## config.mk

```make
export PLATFORM = asap7
export DESIGN_NAME = rr_sel_sequencer
export DESIGN_NICKNAME = d
export VERILOG_FILES = /design/src/rtl/rr_sel_sequencer.sv
export SDC_FILE = /design/constraint.sdc
export NUM_CORES = 1
export LEC_CHECK = 0
export BUFFER_PORTS_ARGS = -buffer_cell BUFx2_ASAP7_75t_R
export CAP_MARGIN = 20
export CORE_MARGIN = 1.2
export CORE_UTILIZATION = 55
export CORNER = BC
export CTS_BUF_LIST = BUFx8_ASAP7_75t_R
export DETAILED_ROUTE_END_ITERATION = 12
export PLACE_DENSITY_LB_ADDON = 0.08
export SLEW_MARGIN = 5
export SYNTH_ARGS = -nofsm -noshare
export SYNTH_HDL_FRONTEND = slang
export SYNTH_SLANG_ARGS = --single-unit
```

## constraint.sdc

```tcl
# times in ps, capacitances in fF
create_clock -name clk -period 365 [get_ports clk]
set_clock_uncertainty 15 [all_clocks]
set_input_delay 73 -clock clk [delete_from_list [all_inputs] [get_ports clk]]
set_output_delay 73 -clock clk [all_outputs]
set_load 2 [all_outputs]
```

## src/rtl/rr_sel_sequencer.sv

```systemverilog
// rr_sel_sequencer: registered round-robin arbiter feeding the en/sel pins of
// a 3-to-8 one-hot decoder. Each grant lasts at most DWELL cycles. The granted
// channel c is driven as sel = 7 - c, so decoder output d[c] is the live line.
// Optional macro GUARD_EN: when defined, a one-cycle GAP with en=0 separates
// grants so that sel never changes while en is high. When it is undefined,
// grants run back to back and sel may change while en=1.
module rr_sel_sequencer #(
  parameter int DWELL = 4
) (
  input  logic       clk,
  input  logic       rst,
  input  logic [7:0] req,
  input  logic       done,
  output logic       en,
  output logic [2:0] sel,
  output logic [2:0] grant_ch,
  output logic       busy
);

  typedef enum logic [1:0] {IDLE, GRANT, GAP} state_t;

  localparam logic [7:0] DWELL_LAST = 8'(DWELL - 1);

  state_t     state, state_n;
  logic [7:0] cnt, cnt_n;
  logic [2:0] ptr, ptr_n;
  logic [2:0] gch_n;
  logic [2:0] sel_n;
  logic       en_n, busy_n;
  logic [2:0] winner;
  logic       any_req;
  logic       release_g;

  // Round-robin pick: scan ptr+1 .. ptr+8 (mod 8), first set bit wins, so the
  // channel at ptr itself gets the lowest priority.
  function automatic logic [2:0] rr_pick(input logic [7:0] r, input logic [2:0] p);
    logic [2:0] pick;
    logic [2:0] c;
    logic       found;
    pick  = p;
    found = 1'b0;
    for (int i = 1; i <= 8; i++) begin
      c = p + 3'(i);
      if (!found && r[c]) begin
        pick  = c;
        found = 1'b1;
      end
    end
    return pick;
  endfunction

  assign any_req   = |req;
  assign winner    = rr_pick(req, ptr);
  assign release_g = done | ~req[grant_ch] | (cnt == DWELL_LAST);

  // Next-state and next-output logic; registered outputs derive from state_n
  always_comb begin
    state_n = state;
    cnt_n   = cnt;
    ptr_n   = ptr;
    gch_n   = grant_ch;
    case (state)
      IDLE, GAP: begin
        if (any_req) begin
          state_n = GRANT;
          gch_n   = winner;
          ptr_n   = winner;
          cnt_n   = 8'd0;
        end else begin
          state_n = IDLE;
        end
      end
      GRANT: begin
        if (!release_g) begin
          cnt_n = cnt + 8'd1;
        end else begin
`ifdef GUARD_EN
          state_n = GAP;
`else
          if (any_req) begin
            state_n = GRANT;
            gch_n   = winner;
            ptr_n   = winner;
            cnt_n   = 8'd0;
          end else begin
            state_n = IDLE;
          end
`endif
        end
      end
      default: state_n = IDLE;
    endcase
    sel_n  = ~gch_n;
    en_n   = (state_n == GRANT);
    busy_n = (state_n != IDLE);
  end

  // State and output registers; reset wins over every other input
  always_ff @(posedge clk) begin
    if (rst) begin
      state    <= IDLE;
      cnt      <= 8'd0;
      ptr      <= 3'd7;
      grant_ch <= 3'd0;
      sel      <= 3'b111;
      en       <= 1'b0;
      busy     <= 1'b0;
    end else begin
      state    <= state_n;
      cnt      <= cnt_n;
      ptr      <= ptr_n;
      grant_ch <= gch_n;
      sel      <= sel_n;
      en       <= en_n;
      busy     <= busy_n;
    end
  end

endmodule

```

Word level (Yosys, flattened, before mapping)
Cells that the tools add are included.

Magnitude comparators: 9. Mux-type cells: 45. Equality and inequality tests: 5. Reduce and logical (&&, ||, !) cells: 20. $add $sub $neg: 8. Bitwise logic cells: 4.

Operators with widths (number): less-than comparator 3 x 4 -> 1 bit (second input constant) (9); 2-to-1 mux 3 bit (12); binary-select mux 1 bit (select 3 bit) (9); 2-to-1 mux 1 bit (17); 2-to-1 mux 8 bit (2); case mux 8 bit (2 select lines) (1); adder 3 bit (second input constant) (4); case mux 3 bit (2 select lines) (2); adder 8 x 1 -> 8 bit (second input constant) (1); equality test 8 x 2 -> 1 bit (second input constant) (1); OR reduction 8 bit (1); logical AND 1 bit (7); zero test 1 bit (7); adder 3 x 2 -> 3 bit (second input constant) (2); equality test 2 x 1 -> 1 bit (second input constant) (2); case mux 2 bit (2 select lines) (1); nonzero test 2 bit (2); adder 3 x 1 -> 3 bit (second input constant) (1); NOT 3 bit (1); equality test 2 bit (second input constant) (1); zero test 2 bit (1); 2-to-1 mux 2 bit (1); inequality test 2 bit (second input constant) (1); bitwise OR 1 bit (2); other kinds (3) (3).

Flip-flop bits (word level): 21. Output and inout port bits: 8. Word-level logic and storage cells: 98.

Longest topological paths before layout
Gate-level depths: netlist of the first run.

Depth after elaboration: 29. Depth in mapped cells: 10. Depth with buffers taken out: 8.

Worst setup path before layout of the first run
OpenSTA, ideal clock, no wires.

Path type: input to register. From: in req[1]. To: reg cnt[6]. Stages on the path: 8. Arrival: 263.2 ps. Slack: 71.8 ps. Data required time: 335.0 ps. Cells stage by stage: INVx1 -> OA211x2 -> OA21x2 -> OR3x2 -> OR5x1 -> OR3x2 -> XOR2x2 -> AND2x2.

Longest elaborated chain between the ends: 7. Elaborated cells on any way between the ends: 9. Those cells by class: mux: 5; bitwise: 3; reduce/logical: 1.

RTL lines: start: declaration (line 12) `input logic [7:0] req,`; binary-select mux 1 bit (select 3 bit) (line 54) `assign release_g = done | ~req[grant_ch] | (cnt == DWELL_LAST);`; 2-to-1 mux 1 bit (not written as such) (line 54); NOT 1 bit (line 54); bitwise OR 1 bit (2 in series) (line 54); 2-to-1 mux 8 bit (line 74) `if (!release_g) begin`; case mux 8 bit (2 select lines) (*) (line 62) `case (state)`; end signal: assignment (line 110) `cnt <= cnt_n;`; end: declaration (line 25) `logic [7:0] cnt, cnt_n;`.

Mark *: on every way between the ends. The rest lies on a longest branch, timed or not. The select of a mux whose other input is x is not followed. A chain may end at the register's enable or synchronous reset.

Worst setup path after layout of the first run
From: reg ptr[1]. To: reg sel[0].

Longest elaborated chain between the ends: 29. Elaborated cells on any way between the ends: 56. Those cells by class: add/sub: 7; mux: 34; bitwise: 1; reduce/logical: 14.

RTL lines: start: declaration (line 26) `logic [2:0] ptr, ptr_n;`; start signal: assignment (line 111) `ptr <= ptr_n;`; adder 3 x 1 -> 3 bit (line 43) `c = p + 3'(i);`; binary-select mux 1 bit (select 3 bit) (line 44) `if (!found && r[c]) begin`; 2-to-1 mux 1 bit (not written as such) (line 44); 2-to-1 mux 1 bit (line 44); zero test 1 bit (line 44); logical AND 1 bit (line 44); 2-to-1 mux 1 bit (line 44); zero test 1 bit (line 44); [13 not listed]; 2-to-1 mux 1 bit (line 44); zero test 1 bit (line 44); logical AND 1 bit (line 44); 2-to-1 mux 3 bit (*) (line 44); 2-to-1 mux 3 bit (*) (line 64, 80); 2-to-1 mux 3 bit (line 74); case mux 3 bit (2 select lines) (*) (line 62); NOT 3 bit (*) (line 93) `sel_n = ~gch_n;`; end signal: assignment (line 113) `sel <= sel_n;`; end: declaration (line 15) `output logic [2:0] sel,`.

Marked as above.

==> impl_results.rst, run 1 <==
.. list-table::
   :header-rows: 1

   * - Metric
     - Value
   * - Number of H-tree branching levels
     - 1
   * - Cell taking the most area after synthesis
     - DFFHQNx1_ASAP7_75t_R
   * - Fill count
     - 252
   * - Post-detailed-placement half-perimeter wirelength
     - 409 um
   * - Number of synthesized register bits
     - 18
   * - Number of CTS-inserted buffers
     - 3
   * - Cell chosen for the clock root
     - BUFx8_ASAP7_75t_R
   * - Adder and majority gate portion of the synthesized area
     - 0%
   * - Wire length of the first global-routing pass
     - roughly 800 um
   * - Maximum number of pins on one net before global-route repair
     - 22
   * - Highest-count cells in the layout ignoring fill and taps
     - NAND2x1_ASAP7_75t_R (30), OA211x2_ASAP7_75t_R (25), INVx1_ASAP7_75t_R (22)
   * - Number of setup violations in the final report
     - 0
   * - DR WL M3
     - ~250 um
   * - Crit-path max FO
     - 21
   * - Synthesized-area fraction occupied by ao, oa, aoi and oai cells
     - 31.9%
   * - Num rows
     - 24
   * - Dominant combinational cell family by area after synthesis
     - simple AND/OR/NAND/NOR gates
   * - Sequential area share after synthesis
     - 21.3%
   * - Number of sinks handled by clock tree synthesis
     - 18
   * - Power per cell area
     - 29000 mW/mm^2
   * - Normalized max-slew margin
     - between 80% and 90%
   * - M4 WL
     - 51 um
   * - Tightest Pin Transition
     - 57.1 ps
   * - Ratio of routed vias to standard cells
     - 7.36
   * - Sum of routed wire length over all layers
     - 500 um
   * - Crit Path Class
     - flip-flop to flip-flop
   * - All-layer global routing usage
     - just under 8%
   * - Warnings, synthesis
     - 1
   * - Cts-stage hold buffer count
     - 0
   * - Leading cell type in the layout, fill and taps excluded
     - NAND2x1_ASAP7_75t_R
   * - Later-pin clock latency in the skew report
     - 34 ps
   * - Syn avg cell area
     - 0.116 um^2
   * - Top achievable clock speed
     - approximately 3200 MHz
   * - Minimum clock period after layout
     - about 310 ps
   * - Routed len/inst
     - 1.81 um
   * - Via count of the routed design
     - 2040
   * - Chip Height
     - 9.10 um
   * - Multi-input logic area
     - 17.6 um^2
   * - Setup slack of the worst register-to-register path
     - 56 ps
   * - Gate count after technology mapping
     - 212
   * - Post-route M2 wirelength
     - 197 um
   * - Floorplan Core Area
     - 43.0 um^2
   * - Fraction of layout cells with a size suffix above 1
     - 39.3%
   * - Setup total negative slack
     - 0 ps
   * - Final setup margin
     - 55.9 ps
   * - Startpoint type of the worst setup path
     - flip-flop
   * - Cell types with the largest area share after synthesis
     - DFFHQNx1_ASAP7_75t_R (21%), OA211x2_ASAP7_75t_R (12%), NAND2x1_ASAP7_75t_R (11%)
   * - Die boundary width
     - 9.10 um
   * - Setup repair after global routing missed its margin
     - no
   * - Required time at the endpoint of the critical path
     - 377 ps
   * - Area share of and/or/nand/nor cells after synthesis
     - about a third
   * - Synth top area share
     - between 20% and 30%
   * - Routed Antenna Nets
     - 0
   * - Overall power of the completed layout
     - about 0.80 mW
   * - Global-route congestion overflow total
     - 0
   * - Fin. max-slew vios
     - 0
   * - Maximum vdd ir drop
     - about 0.0053 V
   * - Data arrival time of the critical path
     - 321 ps
   * - Area overhead of the layout relative to synthesis
     - 11.6%
   * - Xor/xnor share of the synthesized area
     - 5.20%
   * - Type of the worst min-delay path
     - flip-flop to flip-flop
   * - Combined area of all synthesized cells
     - 24.7 um^2
   * - Total count of hold-check failures in the final report
     - 0
   * - Distinct cell type count of the synthesized netlist
     - 31
   * - Net count after synthesis
     - between 200 and 250
   * - Area of all sequential standard cells
     - approximately 5.2 um^2
   * - Clock transition at the registers of the reported paths
     - 11 ps
   * - Die Area
     - approximately 83 um^2
   * - Leak Pwr
     - 17.3 nW
   * - DRT iter0 DRCs
     - 21
   * - Result of the run
     - complete, no violations
   * - Final critical-path share of the clock period
     - 84.7%
   * - Post-CTS setup repair buffer count
     - 0
   * - Via count of the first global-routing pass
     - between 1500 and 2000
   * - Endpoint class of the critical path
     - flip-flop
   * - Number of nets in the layout
     - 241
   * - Number of optimization iterations in the first detailed-route pass
     - 2
   * - RD Place Congestion
     - 0.503
   * - Max-cap viol count
     - 0
   * - Total of cells resized after clock tree synthesis
     - 0
   * - Initial standard-cell utilization of the core
     - 57.3%
   * - Post-place setup slack
     - 44.3 ps
   * - Count of boundary I/O pins
     - 19
   * - Maximum count of clock buffers along a single path
     - 2
   * - Clock tree from TritonCTS
     - built
   * - Remaining routing DRC violations
     - 0
   * - Buffers on Ports
     - 18
   * - Number of inserted diodes
     - 0
stage by stage:
step | std cells | utilization, % | cell area [um^2] | hold WS (ps)
floorplan | 212 | - | 24.7 | 27.5
global placement | 273 | 62.3 | 26.8 | 28.8
detailed placement | 273 | 62.3 | 26.8 | 30.2
CTS | 277 | 64.0 | 27.5 | 30.6
global route | 277 | 64.0 | 27.5 | 32.0
finish | 277 | 64.0 | 27.5 | 30.3
layer usage:
| layer | GRT usage, % | share of wire (%) |
|---|---|---|
| M2 | 17.9 | 39 |
| M3 | 15.3 | 49 |
| M4 | 2.65 | 10 |
| M5 | 1.17 | 1.0 |
| M6 | 0 | 0 |
| M7 | 0 | 0 |
path summary, 6_finish.rpt:
kind / cells after the start / end / from
max: 9 / sel[0]$_SDFF_PP1_ / ptr[1]$_SDFFE_PP1P_
min: 1 / cnt[1]$_SDFFE_PP0P_ / cnt[1]$_SDFFE_PP0P_
max reg2reg: 9 / sel[0]$_SDFF_PP1_ / ptr[1]$_SDFFE_PP1P_
min reg2reg: 1 / cnt[1]$_SDFFE_PP0P_ / cnt[1]$_SDFFE_PP0P_
worst max-delay path: stages, from the launching register on:
cell and delay, ps:
DFFHQNx1_ASAP7_75t_R 57, BUFx3_ASAP7_75t_R 36, NAND2x1_ASAP7_75t_R 18, OA211x2_ASAP7_75t_R 27, OR3x1_ASAP7_75t_R 20, AND4x2_ASAP7_75t_R 33, AND4x2_ASAP7_75t_R 32, AOI211x1_ASAP7_75t_R 12
XNOR2x2_ASAP7_75t_R 28, AO211x2_ASAP7_75t_R 21
cells by family after synthesis:
logic type                Yosys count
AOI/OAI and AO/OA                  65
xor gates and xnor gates            8
buffers and inverters              31
DFF                                18
and+or+nand+nor                    90
synthesized netlist by cell type (all sizes together):
master and number:
NAND2 30, OR2 2, OR3 19, OA21 7, OA22 2, NOR2 7, AND5 1, AND4 6
AO211 2, XNOR2 6, DFFHQN 18, OA211 25, OR4 1, AOI211 3, AND2 13, AND3 5
AOI22 1, OAI21 6, BUF 7, XOR2 2, NOR3 4, AO221 4, AO21 8, AOI21 7
OR5 2, INV 24
layout make-up:
type / instances / share of cell area (%)
Tap cell: 48 / 5.08
Timing Repair Buffer: 20 / 5.40
Sequential cell: 18 / 19.1
Multi-Input combinational cell: 163 / 63.8
Inverter: 24 / 4.08
Clock buffer: 4 / 2.54
sequential cells by signal, indices dropped and copies added, names as in the netlist:
| register | flops |
|---|---|
| grant_ch | 3 |
| ptr | 3 |
| cnt | 8 |
| en | 1 |
| sel | 3 |
report_power, final:
part,switching [mW],internal [mW]
clock,0.0248,0.0495
combinational,0.308,0.283
sequential,0.0251,0.108
(Power assumes the default switching activity.)
==> run 2, diff against run 1 <==
clock period = 270 ps   (was 365 ps; I/O delays follow)
==> impl_results.rst, run 2 (same netlist as run 1, synthesis figures left out) <==
.. list-table::
   :header-rows: 1

   * - Metric
     - Value
   * - Result of the run
     - finished, violations left
   * - Violations in the final reports
     - setup timing
   * - Startpoint type of the worst setup path
     - flip-flop
   * - Area of all sequential standard cells
     - 5.28 um^2 (+0.56%)
   * - Floorplan Core Area
     - 43.0 um^2 (unchanged)
   * - Count of boundary I/O pins
     - 19 (unchanged)
   * - Data arrival time of the critical path
     - 283 ps (-38 ps)
   * - Maximum number of pins on one net before global-route repair
     - 26 (+18%)
   * - Highest-count cells in the layout ignoring fill and taps
     - BUFx3_ASAP7_75t_R (38), NAND2x1_ASAP7_75t_R (28), OA211x2_ASAP7_75t_R (25)
   * - Tightest Pin Transition
     - 38.6 ps (-18.5 ps)
   * - Instance area after placement
     - 30.6 um^2 (+14%)
   * - Cell chosen for the clock root
     - BUFx8_ASAP7_75t_R
   * - Wire length of the first global-routing pass
     - 914 um (+13%)
   * - Initial standard-cell utilization of the core
     - 57.3% (unchanged)
   * - Via count of the routed design
     - 2212 (+8.4%)
   * - Cell with the largest stage delay on the worst path
     - DFFHQNx1_ASAP7_75t_R
   * - Chip Height
     - 9.10 um (unchanged)
   * - Endpoint of the most critical register-to-register path
     - sel[0]$_SDFF_PP1_
   * - Worst Hold Path Cells
     - 2 (+1)
   * - Die Area
     - 82.8 um^2 (unchanged)
   * - Delay of the slowest critical-path stage
     - 41 ps (-16 ps)
   * - Final setup margin
     - -1.45 ps (-57.4 ps)
   * - Max-cap viol count
     - 0 (unchanged)
   * - Required time at the endpoint of the critical path
     - 282 ps (-95 ps)
   * - Number of H-tree branching levels
     - 1 (unchanged)
   * - Number of optimization iterations in the first detailed-route pass
     - 4 (+2)
   * - Clock tree from TritonCTS
     - built
   * - Remaining routing DRC violations
     - 0 (unchanged)
   * - Ratio of routed vias to standard cells
     - 6.91 (-6.1%)
   * - Crit-path max FO
     - 13 (-38%)
   * - Post-place setup slack
     - -7.24 ps (-51.5 ps)
   * - Final std cells w/o fill
     - 320 (+16%)
   * - Leading cell type in the layout, fill and taps excluded
     - BUFx3_ASAP7_75t_R
   * - Largest register FFs
     - 8 (unchanged)
   * - Routed len/inst
     - 1.77 um (-2.0%)
   * - Leak Pwr
     - 22.0 nW (+28%)
   * - Depth of the worst register-to-register path
     - 9 (unchanged)
   * - Summed area of non-filler cells in the final layout
     - 31.9 um^2 (+16%)
   * - Number of placed instances, taps included
     - 312 (+14%)
   * - Normalized max-slew margin
     - 87.9% (+5.8 points)
   * - Buffers on Ports
     - 18 (unchanged)
   * - Routed Antenna Nets
     - 0 (unchanged)
   * - Setup repair after global routing missed its margin
     - yes
   * - Number of nets in the layout
     - 284 (+18%)
   * - Number of sinks handled by clock tree synthesis
     - 18 (unchanged)
   * - Launch point of the worst reg-to-reg path
     - ptr[1]$_SDFFE_PP1P_
   * - Fill count
     - 248 (-1.6%)
   * - Type of the worst min-delay path
     - input port to flip-flop
   * - RD Place Congestion
     - 0.514 (+2.1%)
   * - Minimum clock period after layout
     - 271 ps (-37.6 ps)
   * - Via count of the first global-routing pass
     - 2056 (+14%)
   * - Cts-stage hold buffer count
     - 0 (unchanged)
   * - Register with the most flip-flops
     - cnt
   * - All-layer global routing usage
     - 8.68% (+0.99 points)
   * - Number of CTS-inserted buffers
     - 3 (unchanged)
   * - Number of inserted diodes
     - 0 (unchanged)
   * - Multi-input logic area
     - 17.7 um^2 (+1.0%)
   * - Sum of routed wire length over all layers
     - 566 um (+13%)
   * - Worst path top cell family by delay
     - simple AND/OR/NAND/NOR gates
   * - Number of buffer and inverter instances along the worst setup path
     - 1 (unchanged)
   * - Number of setup violations in the final report
     - 1 (+1)
   * - Power per cell area
     - 40500 mW/mm^2 (+39%)
   * - Crit-path most repeated cell
     - AND4x2_ASAP7_75t_R
   * - Crit Path Class
     - flip-flop to flip-flop
   * - Area overhead of the layout relative to synthesis
     - 29.5%
   * - Critical path, cell by cell
     - BUFx10 > NAND2x1 > OA211x2 > OR3x1 > AND4x2 > AND4x2 > AOI211x1 > XNOR2x2 > AO211x2
   * - Setup slack of the worst register-to-register path
     - -1 ps (-57 ps)
   * - Die boundary width
     - 9.10 um (unchanged)
   * - Worst hold slack
     - 19.4 ps (-10.8 ps)
   * - Endpoint of the worst hold path
     - cnt[2]$_SDFFE_PP0P_
   * - Fin. max-slew vios
     - 0 (unchanged)
   * - Later-pin clock latency in the skew report
     - 34 ps (about the same)
   * - Endpoint class of the critical path
     - flip-flop
   * - Clock transition at the registers of the reported paths
     - 12 ps (about the same)
   * - DRT iter0 DRCs
     - 43 (+100%)
   * - Top achievable clock speed
     - 3680 MHz (+14%)
   * - Post-detailed-placement half-perimeter wirelength
     - 466 um (+14%)
   * - Hold path startpoint
     - rst
   * - Global-route congestion overflow total
     - 0 (unchanged)
   * - Final critical-path share of the clock period
     - 101% (+16 points)
   * - Num rows
     - 24 (unchanged)
   * - Overall power of the completed layout
     - 1.29 mW (+62%)
   * - Fraction of layout cells with a size suffix above 1
     - 51.5% (+12 points)
   * - Maximum vdd ir drop
     - 0.00685 V (+29%)
   * - Maximum count of clock buffers along a single path
     - 2 (unchanged)
   * - Total count of hold-check failures in the final report
     - 0 (unchanged)
## run 2: report_power, final
part	internal (mW)	switching [mW]	total (mW)
logic	0.542	0.479	1.02
clock network	0.0669	0.0348	0.102
registers	0.147	0.0224	0.170
## run 2: metrics by stage
stage / setup TNS (ps) / util, %
after floorplan: 0 / -
after global placement: -13.2 / 71.0
after detailed placement: -20.9 / 71.0
after CTS: 0 / 72.6
after global routing: -14.4 / 74.2
final: -1.45 / 74.2
## run 2: layout make-up
| cell class | instances | share of cell area [%] |
|---|---|---|
| repair buffers | 63 | 17.8 |
| inverters | 24 | 3.61 |
| clock buffers | 4 | 2.19 |
| well taps | 48 | 4.38 |
| multi-input cells | 163 | 55.5 |
| flip-flops and latches | 18 | 16.5 |
## run 2: worst max-delay path by stage
stage / start / to / depth (start not counted)
3_3_place_gp: req[1] / sel[0]$_SDFF_PP1_ / 9
3_5_place_dp: req[4] / cnt[6]$_SDFFE_PP0P_ / 9
2_1_floorplan: grant_ch[1]$_SDFFE_PP0P_ / cnt[6]$_SDFFE_PP0P_ / 8
4_1_cts: ptr[1]$_SDFFE_PP1P_ / sel[0]$_SDFF_PP1_ / 9
6_report: ptr[1]$_SDFFE_PP1P_ / sel[0]$_SDFF_PP1_ / 9
5_1_grt: ptr[1]$_SDFFE_PP1P_ / sel[0]$_SDFF_PP1_ / 9
## run 2: routing by layer
| metal | track usage, % | wire (um) |
|---|---|---|
| M2 | 19.5 | 208 |
| M4 | 2.81 | 65 |
| M7 | 0 | 0 |
| M5 | 1.28 | 5 |
| M3 | 18.0 | 286 |
| M6 | 0 | 0 |
## run 2: timing repair
action | 4_1_cts | 5_1_grt
endpoints found under the hold margin | 0 | 0
setup buffers | 0 | 3
resized for setup | 0 | 7
setup endpoints to repair | 0 | 8
## run 2: worst register-to-register path: cells and delay by family (launching register included)
family	cells	stage delay, ps
DFF	1	41
xor gates and xnor gates	1	27
AOI/OAI and AO/OA	3	57
and+or+nand+nor	4	102
buffers and inverters	1	23
